===== config.mk =====
export PLATFORM = ihp-sg13g2
export DESIGN_NAME = game_sequencer
export DESIGN_NICKNAME = d
export VERILOG_FILES = /design/src/rtl/game_sequencer.sv
export SDC_FILE = /design/constraint.sdc
export NUM_CORES = 1
export LEC_CHECK = 0
export ABC_CLOCK_PERIOD_IN_PS = 2200
export BUFFER_PORTS_ARGS = -buffer_cell sg13g2_buf_1
export CORE_MARGIN = 18
export CORE_UTILIZATION = 45
export CTS_CLUSTER_SIZE = 8
export DETAILED_ROUTE_END_ITERATION = 12
export SLEW_MARGIN = 40
export SYNTH_ARGS = -nofsm -noshare
export SYNTH_HDL_FRONTEND = slang
export SYNTH_SLANG_ARGS = --single-unit
export TNS_END_PERCENT = 30

===== constraint.sdc =====
create_clock -name clk -period 2.2 [get_ports clk]
set_input_delay 0.11 -clock clk [delete_from_list [all_inputs] [get_ports clk]]
set_output_delay 0.11 -clock clk [all_outputs]
set_load 0.005 [all_outputs]

===== src/rtl/game_sequencer.sv =====
// Game-flow controller for the LED-matrix Flappy Bird: sequences idle, countdown,
// play, dying and game-over, and produces the datapath tick enables.
module game_sequencer #(
  parameter int SEC_PERIOD   = 50_000_000,
  parameter int COUNT_SECS   = 3,
  parameter int GRAV_PERIOD  = 6_250_000,
  parameter int PIPE_BASE    = 12_500_000,
  parameter int PIPE_STEP    = 1_000_000,
  parameter int PIPE_MIN     = 4_000_000,
  parameter int GEN_RATIO    = 4,
  parameter int LVL_SHIFT    = 3,
  parameter int DYING_CYCLES = 25_000_000
) (
  input  logic       clk,
  input  logic       reset,
  input  logic       tap,
  input  logic       hit,
  input  logic [9:0] score,
  output logic       grav_tick,
  output logic       pipe_tick,
  output logic       gen_tick,
  output logic       flap,
  output logic       clear_field,
  output logic       gameover,
  output logic       freeze,
  output logic [3:0] countdown,
  output logic [3:0] level,
  output logic [2:0] state
);

  localparam int SW = $clog2(SEC_PERIOD) + 1;
  localparam int GW = $clog2(GRAV_PERIOD) + 1;
  localparam int PW = $clog2(PIPE_BASE) + 1;
  localparam int RW = $clog2(GEN_RATIO) + 1;
  localparam int DW = $clog2(DYING_CYCLES) + 1;

  localparam logic [SW-1:0] SEC_LAST  = SW'(SEC_PERIOD - 1);
  localparam logic [GW-1:0] GRAV_LAST = GW'(GRAV_PERIOD - 1);
  localparam logic [RW-1:0] GEN_LAST  = RW'(GEN_RATIO - 1);
  localparam logic [DW-1:0] DY_LAST   = DW'(DYING_CYCLES - 1);

  typedef enum logic [2:0] {
    S_IDLE  = 3'd0,
    S_COUNT = 3'd1,
    S_PLAY  = 3'd2,
    S_DYING = 3'd3,
    S_OVER  = 3'd4
  } state_t;

  state_t        st;
  logic [SW-1:0] sec_cnt;
  logic [GW-1:0] grav_cnt;
  logic [PW-1:0] pipe_cnt;
  logic [PW-1:0] cur_period;
  logic [RW-1:0] gen_cnt;
  logic [DW-1:0] dy_cnt;
  logic [9:0]    lvl_raw;

  // Signed arithmetic so a large level cannot wrap the period past the floor.
  function automatic logic [PW-1:0] period_for(input logic [3:0] lv);
    int red;
    red = int'(lv) * PIPE_STEP;
    if (PIPE_BASE - red < PIPE_MIN) return PW'(PIPE_MIN);
    else return PW'(PIPE_BASE - red);
  endfunction

  assign state     = st;
  assign lvl_raw   = score >> LVL_SHIFT;
  assign grav_tick = (st == S_PLAY) && (grav_cnt == GRAV_LAST);
  assign pipe_tick = (st == S_PLAY) && (pipe_cnt == cur_period - PW'(1));
  assign gen_tick  = pipe_tick && (gen_cnt == GEN_LAST);

  always_ff @(posedge clk or negedge reset) begin
    if (!reset) begin
      st          <= S_IDLE;
      sec_cnt     <= '0;
      grav_cnt    <= '0;
      pipe_cnt    <= '0;
      cur_period  <= '0;
      gen_cnt     <= '0;
      dy_cnt      <= '0;
      flap        <= 1'b0;
      clear_field <= 1'b0;
      gameover    <= 1'b0;
      freeze      <= 1'b0;
      countdown   <= 4'd0;
      level       <= 4'd0;
    end else begin
      clear_field <= 1'b0;
      flap        <= 1'b0;
      level       <= (lvl_raw > 10'd15) ? 4'd15 : lvl_raw[3:0];
      case (st)
        S_IDLE, S_OVER: begin
          if (tap) begin
            st          <= S_COUNT;
            clear_field <= 1'b1;
            countdown   <= 4'(COUNT_SECS);
            sec_cnt     <= '0;
            gameover    <= 1'b0;
          end
        end
        S_COUNT: begin
          if (sec_cnt == SEC_LAST) begin
            sec_cnt <= '0;
            if (countdown == 4'd1) begin
              st         <= S_PLAY;
              countdown  <= 4'd0;
              grav_cnt   <= '0;
              pipe_cnt   <= '0;
              gen_cnt    <= '0;
              cur_period <= period_for(level);
            end else begin
              countdown <= countdown - 4'd1;
            end
          end else begin
            sec_cnt <= sec_cnt + SW'(1);
          end
        end
        S_PLAY: begin
          flap     <= tap && !hit;
          grav_cnt <= grav_tick ? '0 : grav_cnt + GW'(1);
          // The period is only reloaded at an interval boundary.
          if (pipe_tick) begin
            pipe_cnt   <= '0;
            cur_period <= period_for(level);
            gen_cnt    <= (gen_cnt == GEN_LAST) ? '0 : gen_cnt + RW'(1);
          end else begin
            pipe_cnt <= pipe_cnt + PW'(1);
          end
          if (hit) begin
            st     <= S_DYING;
            freeze <= 1'b1;
            dy_cnt <= '0;
          end
        end
        S_DYING: begin
          if (dy_cnt == DY_LAST) begin
            st       <= S_OVER;
            freeze   <= 1'b0;
            gameover <= 1'b1;
          end else begin
            dy_cnt <= dy_cnt + DW'(1);
          end
        end
        default: st <= S_IDLE;
      endcase
    end
  end

endmodule


==> results of run 1 <==
## placed cells by master (no fill, tap or decap), types with 4 or more instances in the layout
cell type	instances
dfrbpq_1	136
nor2_1	111
buf_1	91
o21ai_1	81
nand2_1	69
nand3_1	48
xor2_1	48
inv_1	43
nand4_1	35
buf_8	33
a21oi_1	32
mux2_1	25
nand2b_1	24
nor4_1	23
xnor2_1	23
nor3_1	20
buf_16	16
and2_1	15
nor2b_1	14
and3_1	12
a21o_1	11
dlygate4sd3_1	10
or2_1	9
and4_1	8
buf_2	8
nor4_2	6
nand3b_1	6
or4_1	4
## power by group through the flow
stage	Clock [mW]	Sequential, mW	Combinational (mW)
6_report	3.08	3.49	0.374
5_1_grt	3.23	3.50	0.432
4_1_cts	3.11	3.49	0.380
3_5_place_dp	0	3.52	0.371
3_3_place_gp	0	3.52	0.366
2_1_floorplan	0	3.49	0.244
## stage by stage
stage | utilization, % | hold WS (ps) | instances | TNS (ps) | setup slack, ps
2_1_floorplan | - | 169 | 883 | 0 | 399
3_3_place_gp | 46.0 | 267 | 907 | 0 | 324
3_5_place_dp | 46.0 | 268 | 907 | 0 | 308
4_1_cts | 51.6 | 9.14 | 975 | 0 | 14.7
5_1_grt | 51.8 | 21.6 | 979 | -7.29 | -7.29
6_report | 51.8 | 17.3 | 979 | 0 | 136
## worst max-delay path, stage by stage, from the launching register on
cell	delay [ps]
dfrbpq_1	230
nor4_2	200
nand3b_1	150
buf_4	130
buf_1	80
nand2b_1	50
xor2_1	80
nor3_1	100
nand4_1	170
buf_1	120
nor4_2	140
buf_2	130
## layer usage
| layer | wire [µm] | vias to the layer above | global-route usage, % |
|---|---|---|---|
| Metal2 | 12900 | 2758 | 18.0 |
| Metal5 | 7 | - | 0 |
| Metal1 | - | 3303 | - |
| Metal4 | 232 | 2 | 0 |
| Metal3 | 10200 | 68 | 11.3 |
## cells by family after synthesis
kind of cell / share of synthesized area [%]
and+or+nand+nor: 26.6
DFF: 47.8
AOI/OAI and AO/OA: 8.84
buffers and inverters: 6.18
xor gates and xnor gates: 7.34
muxes: 3.23
## worst max path at each step
| stage | startpoint | to | cells past startpoint |
|---|---|---|---|
| after floorplan | cur_period[13]$_DFFE_PN0P_ | cur_period[15]$_DFFE_PN0P_ | 13 |
| after global placement | cur_period[14]$_DFFE_PN0P_ | cur_period[12]$_DFFE_PN0P_ | 11 |
| after detailed placement | cur_period[14]$_DFFE_PN0P_ | cur_period[12]$_DFFE_PN0P_ | 11 |
| after global routing | cur_period[7]$_DFFE_PN0P_ | pipe_tick | 11 |
| final | cur_period[7]$_DFFE_PN0P_ | pipe_tick | 11 |
| after CTS | cur_period[14]$_DFFE_PN0P_ | pipe_tick | 10 |
## cell type report
class                           instances  area [µm²]
Clock buffer                           49        1500
Inverter                               34         185
Timing Repair Buffer                  111         925
Fill cell                            1711       14800
Multi-Input combinational cell        639        6500
Clock inverter                          9        49.0
Sequential cell                       137        6710
## sequential cells by signal, indices dropped and copies added (netlist names)
signal / cells
pipe_cnt: 25
gameover: 1
gen_cnt: 3
state: 3
countdown: 4
clear_field: 1
dy_cnt: 26
flap: 1
freeze: 1
cur_period: 17
level: 4
grav_cnt: 24
sec_cnt: 27
## repair_timing
| action | CTS | global route |
|---|---|---|
| hold buffers | 10 | 0 |
| pin swaps | 0 | 6 |
| hold endpoints to repair | 5 | 0 |
| setup buffers | 0 | 4 |
| endpoints found under the setup margin | 2 | 2 |
| resized for setup | 1 | 9 |
==> results.sh, run 1 <==
export IMPL_status="finished with violations"
export IMPL_failed_checks="fanout limit"
export IMPL_netlist_top_cells_count="137 x dfrbpq_1, 111 x nor2_1, 81 x o21ai_1, 70 x nand2_1, 57 x buf_1"
export IMPL_first_pass_iters=4
export IMPL_core_area_mm2=0.0306
export IMPL_cp_end_kind="primary output"
export IMPL_switching_power_mw=1.21
export IMPL_slew_limit_headroom_pct=83.5
export IMPL_drive_gt1_share_pct=7.46
export IMPL_place_congestion=0.451
export IMPL_rr_worst_depth=11
export IMPL_p_leak_nw=1020
export IMPL_max_slew_worst_pin_slew_ps=414
export IMPL_regToRegStartpoint="cur_period[7]$_DFFE_PN0P_"
export IMPL_p_per_area_mw_per_mm2=437
export IMPL_taps=0
export IMPL_min_from="tap"
export IMPL_area_delta_synth_final_pct=13.1
export IMPL_synth_top_area_share_pct=47.8
export IMPL_ir_worst_vdd_mv=5.33
export IMPL_die_h_um=213
export IMPL_die_w_um=213
export IMPL_worstPathMaxFanout=8
export IMPL_internal_power_mw=5.73
export IMPL_dr_total_vias=6131
export IMPL_ios=32
export IMPL_post_route_cell_area_mm2=0.0159
export IMPL_combPwrFrac_pct=5.4
export IMPL_fmax_mhz=484
export IMPL_power_frac_seq_pct=50.3
export IMPL_antenna_found_initial=0
export IMPL_syn_area_mm2=0.0140
export IMPL_placed_cell_area_mm2=0.0141
export IMPL_hpwl_um=16700
export IMPL_synth_area_leader_cell="dfrbpq_1"
export IMPL_slew_violations=0
export IMPL_power_mw=6.94
export IMPL_min_path_type="input port to flip-flop"
export IMPL_critPathArrivalTime_ps=1950
export IMPL_wl_per_cell_um=23.9
export IMPL_drt_wl_total_um=23400
export IMPL_yosysUniqueCellTypes=33
export IMPL_path_clk_slew_ps=20
export IMPL_fin_nets=986
export IMPL_hold_viol=0
export IMPL_period_share_pct=93.8
export IMPL_ys_warn_count=1
export IMPL_drc=0
export IMPL_holdPathStages=3
export IMPL_insertion_delay_ps=370
export IMPL_grt_overflow_total=0
export IMPL_grt_max_degree=17
export IMPL_port_buffers=28
export IMPL_startpoint_type="flip-flop"
export IMPL_rows=46
export IMPL_worstPathRequired_ps=2090
export IMPL_drv_fanout=1
export IMPL_die_area_mm2=0.0452
export IMPL_cts_buffers=49
export IMPL_reg2reg_setup_slack_ps=280
export IMPL_drt_initial_drc_count=338
export IMPL_power_frac_clock_pct=44.3
export IMPL_synth_fp_nets=897
export IMPL_fin_skew_ps=10.8
export IMPL_ys_seq_area_share_pct=47.8
export IMPL_whs_endpoint="clear_field$_DFF_PN0_"
export IMPL_grt_pass1_vias=6411
export IMPL_synthTopCellsByArea="dfrbpq_1 48%, nor2_1 5.7%, o21ai_1 5.2%, xor2_1 5.0%, nand2_1 3.6%"
export IMPL_maxCapViolCount=0
export IMPL_fin_crit_ps=2060
export IMPL_cts_sinks=137
export IMPL_ys_flop_type="dfrbpq_1"
export IMPL_synth_seq_cells=137
export IMPL_cts_root_buf="buf_8"
export IMPL_syn_inst=883
export IMPL_yosysMostFrequentCell="dfrbpq_1"
export IMPL_grt_first_pass_wirelength_um=38500
export IMPL_rr_endpoint="cur_period[12]$_DFFE_PN0P_"
export IMPL_antenna_left=0
export IMPL_setup_viol=0
export IMPL_antenna_cells=0
export IMPL_swShare_pct=17.4
export IMPL_globalRouteTotalUtil_pct=7.13
export IMPL_syn_area_per_cell_um2=15.9
export IMPL_vias_per_cell=6.26
export IMPL_cts_max_level=5
export IMPL_path_class="flip-flop to primary output"
export IMPL_cts_tree="done"
export IMPL_initial_core_util_pct=45.8
export IMPL_cts_buffer_depth=3
(Power assumes the default switching activity.)
==> inputs of run 2 (changes only) <==
==> constraint.sdc (replaced) <==
create_clock -name clk -period 2.2 [get_ports clk]
set_input_delay 0.33 -clock clk [delete_from_list [all_inputs] [get_ports clk]]
set_output_delay 0.33 -clock clk [all_outputs]
set_load 0.005 [all_outputs]
==> run 2 against run 1 <==
Compared with the run above: the flow finishes with violations (fanout limit, setup timing); wire length increased by 1.9%; flip-flop and latch count stayed put; critical path depth decreased by 2; maximum frequency decreased by 6.9%; setup slack worse by 150 ps; final cell count increased by 1.1%; global-route usage about the same; via count is 1.3% higher; final area is 0.61% higher; clock power hardly changed; core utilization rose by 0.31 points; sequential power about the same; critical path type unchanged; highest routed layer is now Metal4.
==> results.sh, run 2 (synthesized netlist as in run 1, its figures left out) <==
export IMPL_maxCapViolCount=0
export IMPL_cts_buffers=49
export IMPL_grt_first_pass_wirelength_um=38100
export IMPL_slew_violations=0
export IMPL_drv_fanout=1
export IMPL_rsz0062_at_grt="yes"
export IMPL_mostFrequentLayoutCells="131 x dfrbpq_1, 110 x nor2_1, 108 x buf_1"
export IMPL_pre_cts_ws_ps=231
export IMPL_taps=0
export IMPL_initial_core_util_pct=45.8
export IMPL_metal2Wirelength_um=13000
export IMPL_period_share_pct=101
export IMPL_cts_root_buf="buf_8"
export IMPL_setup_slack_ps=-18.1
export IMPL_fmax_mhz=451
export IMPL_failed_checks="fanout limit, setup timing"
export IMPL_cts_buffer_depth=3
export IMPL_fin_crit_ps=2220
export IMPL_fin_nets=997
export IMPL_antenna_found_initial=0
export IMPL_ios=32
export IMPL_insertion_delay_ps=370
export IMPL_die_area_mm2=0.0452
export IMPL_largest_register_ffs=27
export IMPL_drt_initial_drc_count=260
export IMPL_cp_end_kind="primary output"
export IMPL_cts_max_level=5
export IMPL_startpoint_type="flip-flop"
export IMPL_worstPathMaxFanout=7
export IMPL_status="finished with violations"
export IMPL_final_cells=990
export IMPL_antenna_cells=0
export IMPL_drive_gt1_share_pct=8.89
export IMPL_top_regs="sec_cnt (27), dy_cnt (26), pipe_cnt (25)"
export IMPL_grt_max_degree=17
export IMPL_port_buffers=28
export IMPL_cts_sinks=137
export IMPL_p_per_area_mw_per_mm2=434
export IMPL_final_common_cell="dfrbpq_1"
export IMPL_grt_pass1_vias=6212
export IMPL_critPathArrivalTime_ps=1890
export IMPL_metal4_length_um=433
export IMPL_dr_total_vias=6211
export IMPL_setup_tns_ps=-18.1
export IMPL_cts_tree="done"
export IMPL_die_h_um=213
export IMPL_area_delta_synth_final_pct=13.7
export IMPL_path_class="flip-flop to primary output"
export IMPL_drc=0
export IMPL_first_pass_iters=5
export IMPL_globalRouteTotalUtil_pct=7.12
export IMPL_vias_per_cell=6.27
export IMPL_setup_viol=1
export IMPL_die_w_um=213
export IMPL_grt_overflow_total=0
export IMPL_regMostFlops="sec_cnt"
export IMPL_rows=46
export IMPL_fin_skew_ps=6.88
export IMPL_path_clk_slew_ps=20
export IMPL_place_inst=914
export IMPL_slew_limit_headroom_pct=86.0
export IMPL_timing_hold_ws_ps=116
export IMPL_place_congestion=0.454
export IMPL_power_mw=6.94
export IMPL_core_area_mm2=0.0306
export IMPL_p_leak_nw=1010
export IMPL_max_slew_worst_pin_slew_ps=350
export IMPL_wl_metal3_um=10400
export IMPL_worstPathRequired_ps=1870
export IMPL_ir_worst_vdd_mv=9.41
export IMPL_cts_hold_buf=0
export IMPL_hpwl_um=16900
export IMPL_drt_wl_total_um=23900
export IMPL_wl_per_cell_um=24.1
export IMPL_hold_viol=0
export IMPL_antenna_left=0
export IMPL_min_path_type="input port to flip-flop"
-- run 2: power by group --
group          switching (mW)  total, mW  internal (mW)
sequential             0.0567       3.49           3.44
combinational           0.248      0.372          0.124
clock                   0.907       3.07           2.16
total                    1.21       6.94           5.72
-- run 2: worst paths after layout --
check	start	end	slack [ps]	depth (start not counted)
max	cur_period[15]$_DFFE_PN0P_	gen_tick	-20	9
min	score[5]	level[2]$_DFF_PN0_	120	2
max reg2reg	cur_period[7]$_DFFE_PN0P_	cur_period[16]$_DFFE_PN0P_	170	16
min reg2reg	grav_cnt[18]$_DFFE_PN0P_	grav_cnt[18]$_DFFE_PN0P_	290	1
max in group asynchronous	reset	sec_cnt[3]$_DFFE_PN0P_	1270	4
min in group asynchronous	reset	sec_cnt[21]$_DFFE_PN0P_	480	2
-- run 2: cell type report --
cell class	instances	area, µm²
repair buffers	122	965
inverters	34	185
fillers	1728	14700
multi-input cells	639	6550
clock buffers	49	1500
clock inverters	9	49.0
flip-flops and latches	137	6720
-- run 2: layer usage --
layer,global-route usage [%],share of wire [%]
Metal2,17.7,55
Metal3,11.4,44
Metal5,0,0
Metal4,0,1.8
-- run 2: worst max-delay path, stage by stage, from the launching register on --
cell	delay (ps)
dfrbpq_2	220
nor4_2	170
nand3_1	170
buf_1	130
nor3_2	100
a221oi_1	100
nor4_1	180
nor2b_2	160
and3_1	180
buf_2	100
-- run 2: stage by stage --
| stage | util [%] | cell area (µm²) |
|---|---|---|
| 4_1_cts | 51.7 | 15900 |
| 3_5_place_dp | 46.1 | 14100 |
| 2_1_floorplan | - | 14000 |
| 6_report | 52.1 | 16000 |
| 5_1_grt | 52.1 | 16000 |
| 3_3_place_gp | 46.1 | 14100 |
-- run 2: timing repair --
item,in CTS,in global routing
hold endpoints to repair,0,0
cloned,0,0
pin swaps,6,9
setup buffers,13,6
setup endpoints to repair,2,42
resized for setup,15,14
==> inputs of run 3 (changes only) <==
--- a/config.mk
+++ b/config.mk
@@ -11,6 +11,7 @@
 export CORE_UTILIZATION = 45
 export CTS_CLUSTER_SIZE = 8
 export DETAILED_ROUTE_END_ITERATION = 12
+export SETUP_SLACK_MARGIN = 0.5
 export SLEW_MARGIN = 40
 export SYNTH_ARGS = -nofsm -noshare
 export SYNTH_HDL_FRONTEND = slang
==> run 3 against run 2 <==
Compared with the run above: the run still ends with fanout limit, setup timing unresolved; first-iteration DRC count shrank 4.2%; clock power barely moved; sequential share of layout area is 1.6 points lower; maximum frequency is 3.2% lower; combinational power is 4% higher; global-route usage barely moved; sequential power about the same; clock-buffer cell count unchanged; critical path depth rose by 13; non-clock buffer count rose by 27; critical path type is now flip-flop to flip-flop.
==> results.sh, run 3 (synthesized netlist as in run 1, its figures left out) <==
export IMPL_period_share_pct=104
export IMPL_cts_tree="done"
export IMPL_final_fill_count=1649
export IMPL_fin_skew_ps=11.0
export IMPL_initial_core_util_pct=45.8
export IMPL_cts_buffer_depth=3
export IMPL_min_path_type="input port to flip-flop"
export IMPL_die_h_um=213
export IMPL_critPathArrivalTime_ps=2540
export IMPL_max_slew_worst_pin_slew_ps=383
export IMPL_p_per_area_mw_per_mm2=417
export IMPL_top_regs="sec_cnt (27), dy_cnt (26), pipe_cnt (25)"
export IMPL_rsz0062_at_grt="yes"
export IMPL_antenna_cells=0
export IMPL_drive_gt1_share_pct=15.4
export IMPL_antenna_left=0
export IMPL_largest_register_ffs=27
export IMPL_worstPathMaxFanout=4
export IMPL_fin_crit_ps=2290
export IMPL_cts_max_level=5
export IMPL_seq_area_mm2=0.00673
export IMPL_ir_worst_vdd_mv=8.46
export IMPL_antenna_found_initial=0
export IMPL_fin_nets=1024
export IMPL_drc=0
export IMPL_drt_initial_drc_count=249
export IMPL_grt_max_degree=17
export IMPL_multiInputGateArea_mm2=0.00672
export IMPL_cts_root_buf="buf_8"
export IMPL_slew_violations=0
export IMPL_vias_per_cell=6.20
export IMPL_grt_first_pass_wirelength_um=38600
export IMPL_die_w_um=213
export IMPL_cp_end_kind="flip-flop"
export IMPL_status="finished with violations"
export IMPL_final_common_cell="dfrbpq_1"
export IMPL_wl_per_cell_um=23.8
export IMPL_drt_wl_total_um=24200
export IMPL_path_clk_slew_ps=20
export IMPL_power_mw=6.94
export IMPL_maxCapViolCount=0
export IMPL_place_congestion=0.459
export IMPL_regMostFlops="sec_cnt"
export IMPL_insertion_delay_ps=370
export IMPL_rows=46
export IMPL_port_buffers=28
export IMPL_grt_overflow_total=0
export IMPL_cts_sinks=137
export IMPL_grt_pass1_vias=6285
export IMPL_cts_buffers=49
export IMPL_path_class="flip-flop to flip-flop"
export IMPL_drv_fanout=1
export IMPL_startpoint_type="flip-flop"
export IMPL_placed_cell_area_mm2=0.0141
export IMPL_mostFrequentLayoutCells="126 x dfrbpq_1, 114 x buf_1, 84 x nor2_1"
export IMPL_p_leak_nw=988
export IMPL_worstPathRequired_ps=2440
export IMPL_slew_limit_headroom_pct=84.7
export IMPL_globalRouteTotalUtil_pct=7.10
export IMPL_dr_total_vias=6310
export IMPL_taps=0
export IMPL_post_route_cell_area_mm2=0.0166
export IMPL_setup_viol=31
export IMPL_area_delta_synth_final_pct=18.4
export IMPL_fmax_mhz=436
export IMPL_die_area_mm2=0.0452
export IMPL_first_pass_iters=4
export IMPL_hpwl_um=16800
export IMPL_hold_viol=0
export IMPL_failed_checks="fanout limit, setup timing"
export IMPL_ios=32
export IMPL_core_area_mm2=0.0306
export IMPL_setup_slack_ps=-91.3
-- run 3: cell types whose count changed in the layout (fill, tap and decap cells not counted), moves of 6 or more --
cell    change
buf_1       +6
buf_2      +12
nor2_1     -26
nor2_2     +26
-- run 3: cell type report --
| class | count | area share, % |
|---|---|---|
| clock buffers | 49 | 9.05 |
| clock inverters | 9 | 0.295 |
| inverters | 34 | 1.11 |
| multi-input cells | 639 | 40.4 |
| flip-flops and latches | 137 | 40.5 |
| repair buffers | 149 | 8.65 |
-- run 3: report_power, final --
group | internal [mW] | switching (mW)
combinational | 0.129 | 0.259
clock | 2.16 | 0.886
sequential | 3.44 | 0.0589
total | 5.73 | 1.20
-- run 3: critical path, cell delays in order (launching register included) --
cell and delay [ps]:
dfrbpq_2 180, nor4_2 210, nand3b_1 150, buf_4 120
buf_8 80, or3_1 170, a22oi_1 100, nand4_1 120
buf_2 110, nor2b_2 70, buf_1 80, buf_1 70
buf_1 60, buf_1 60, buf_1 60, buf_1 60
buf_1 60, buf_1 60, buf_1 60, buf_1 60
buf_1 60, buf_1 70, a21oi_1 60
-- run 3: routing by layer --
| layer | wire length (µm) | GRT usage (%) | share of wire [%] |
|---|---|---|---|
| Metal2 | 13400 | 17.8 | 55 |
| Metal3 | 10400 | 11.3 | 43 |
| Metal4 | 452 | 0.0294 | 1.9 |
| Metal5 | 0 | 0 | 0 |
-- run 3: metrics by stage --
stage               cells  setup TNS (ps)  hold WS, ps  util, %  setup WS (ps)
CTS                  1006           -10.5          104     53.3          -10.5
floorplan             883               0          256        -            452
detailed placement    912               0          274     46.1            229
finish               1017           -2050          121     54.3          -91.3
global route         1017           -6960          110     54.3           -256
global placement      912               0          270     46.1            247
-- run 3: worst paths after layout --
path | from | to | slack, ps | depth (start not counted)
setup / recovery | cur_period[7]$_DFFE_PN0P_ | gen_cnt[2]$_DFFE_PN0P_ | -90 | 22
hold / removal | score[4] | level[1]$_DFF_PN0_ | 120 | 2
setup reg to reg | cur_period[7]$_DFFE_PN0P_ | gen_cnt[2]$_DFFE_PN0P_ | -90 | 22
hold reg to reg | gen_cnt[2]$_DFFE_PN0P_ | gen_cnt[2]$_DFFE_PN0P_ | 290 | 2
max in group asynchronous | reset | dy_cnt[2]$_DFFE_PN0P_ | 1260 | 4
min in group asynchronous | reset | pipe_cnt[17]$_DFFE_PN0P_ | 360 | 1
-- run 3: timing repair --
action,4_1_cts,5_1_grt
gates resized for setup,71,40
endpoints found under the setup margin,68,77
hold buffers,0,0
setup buffers,36,11
pin swaps,41,47
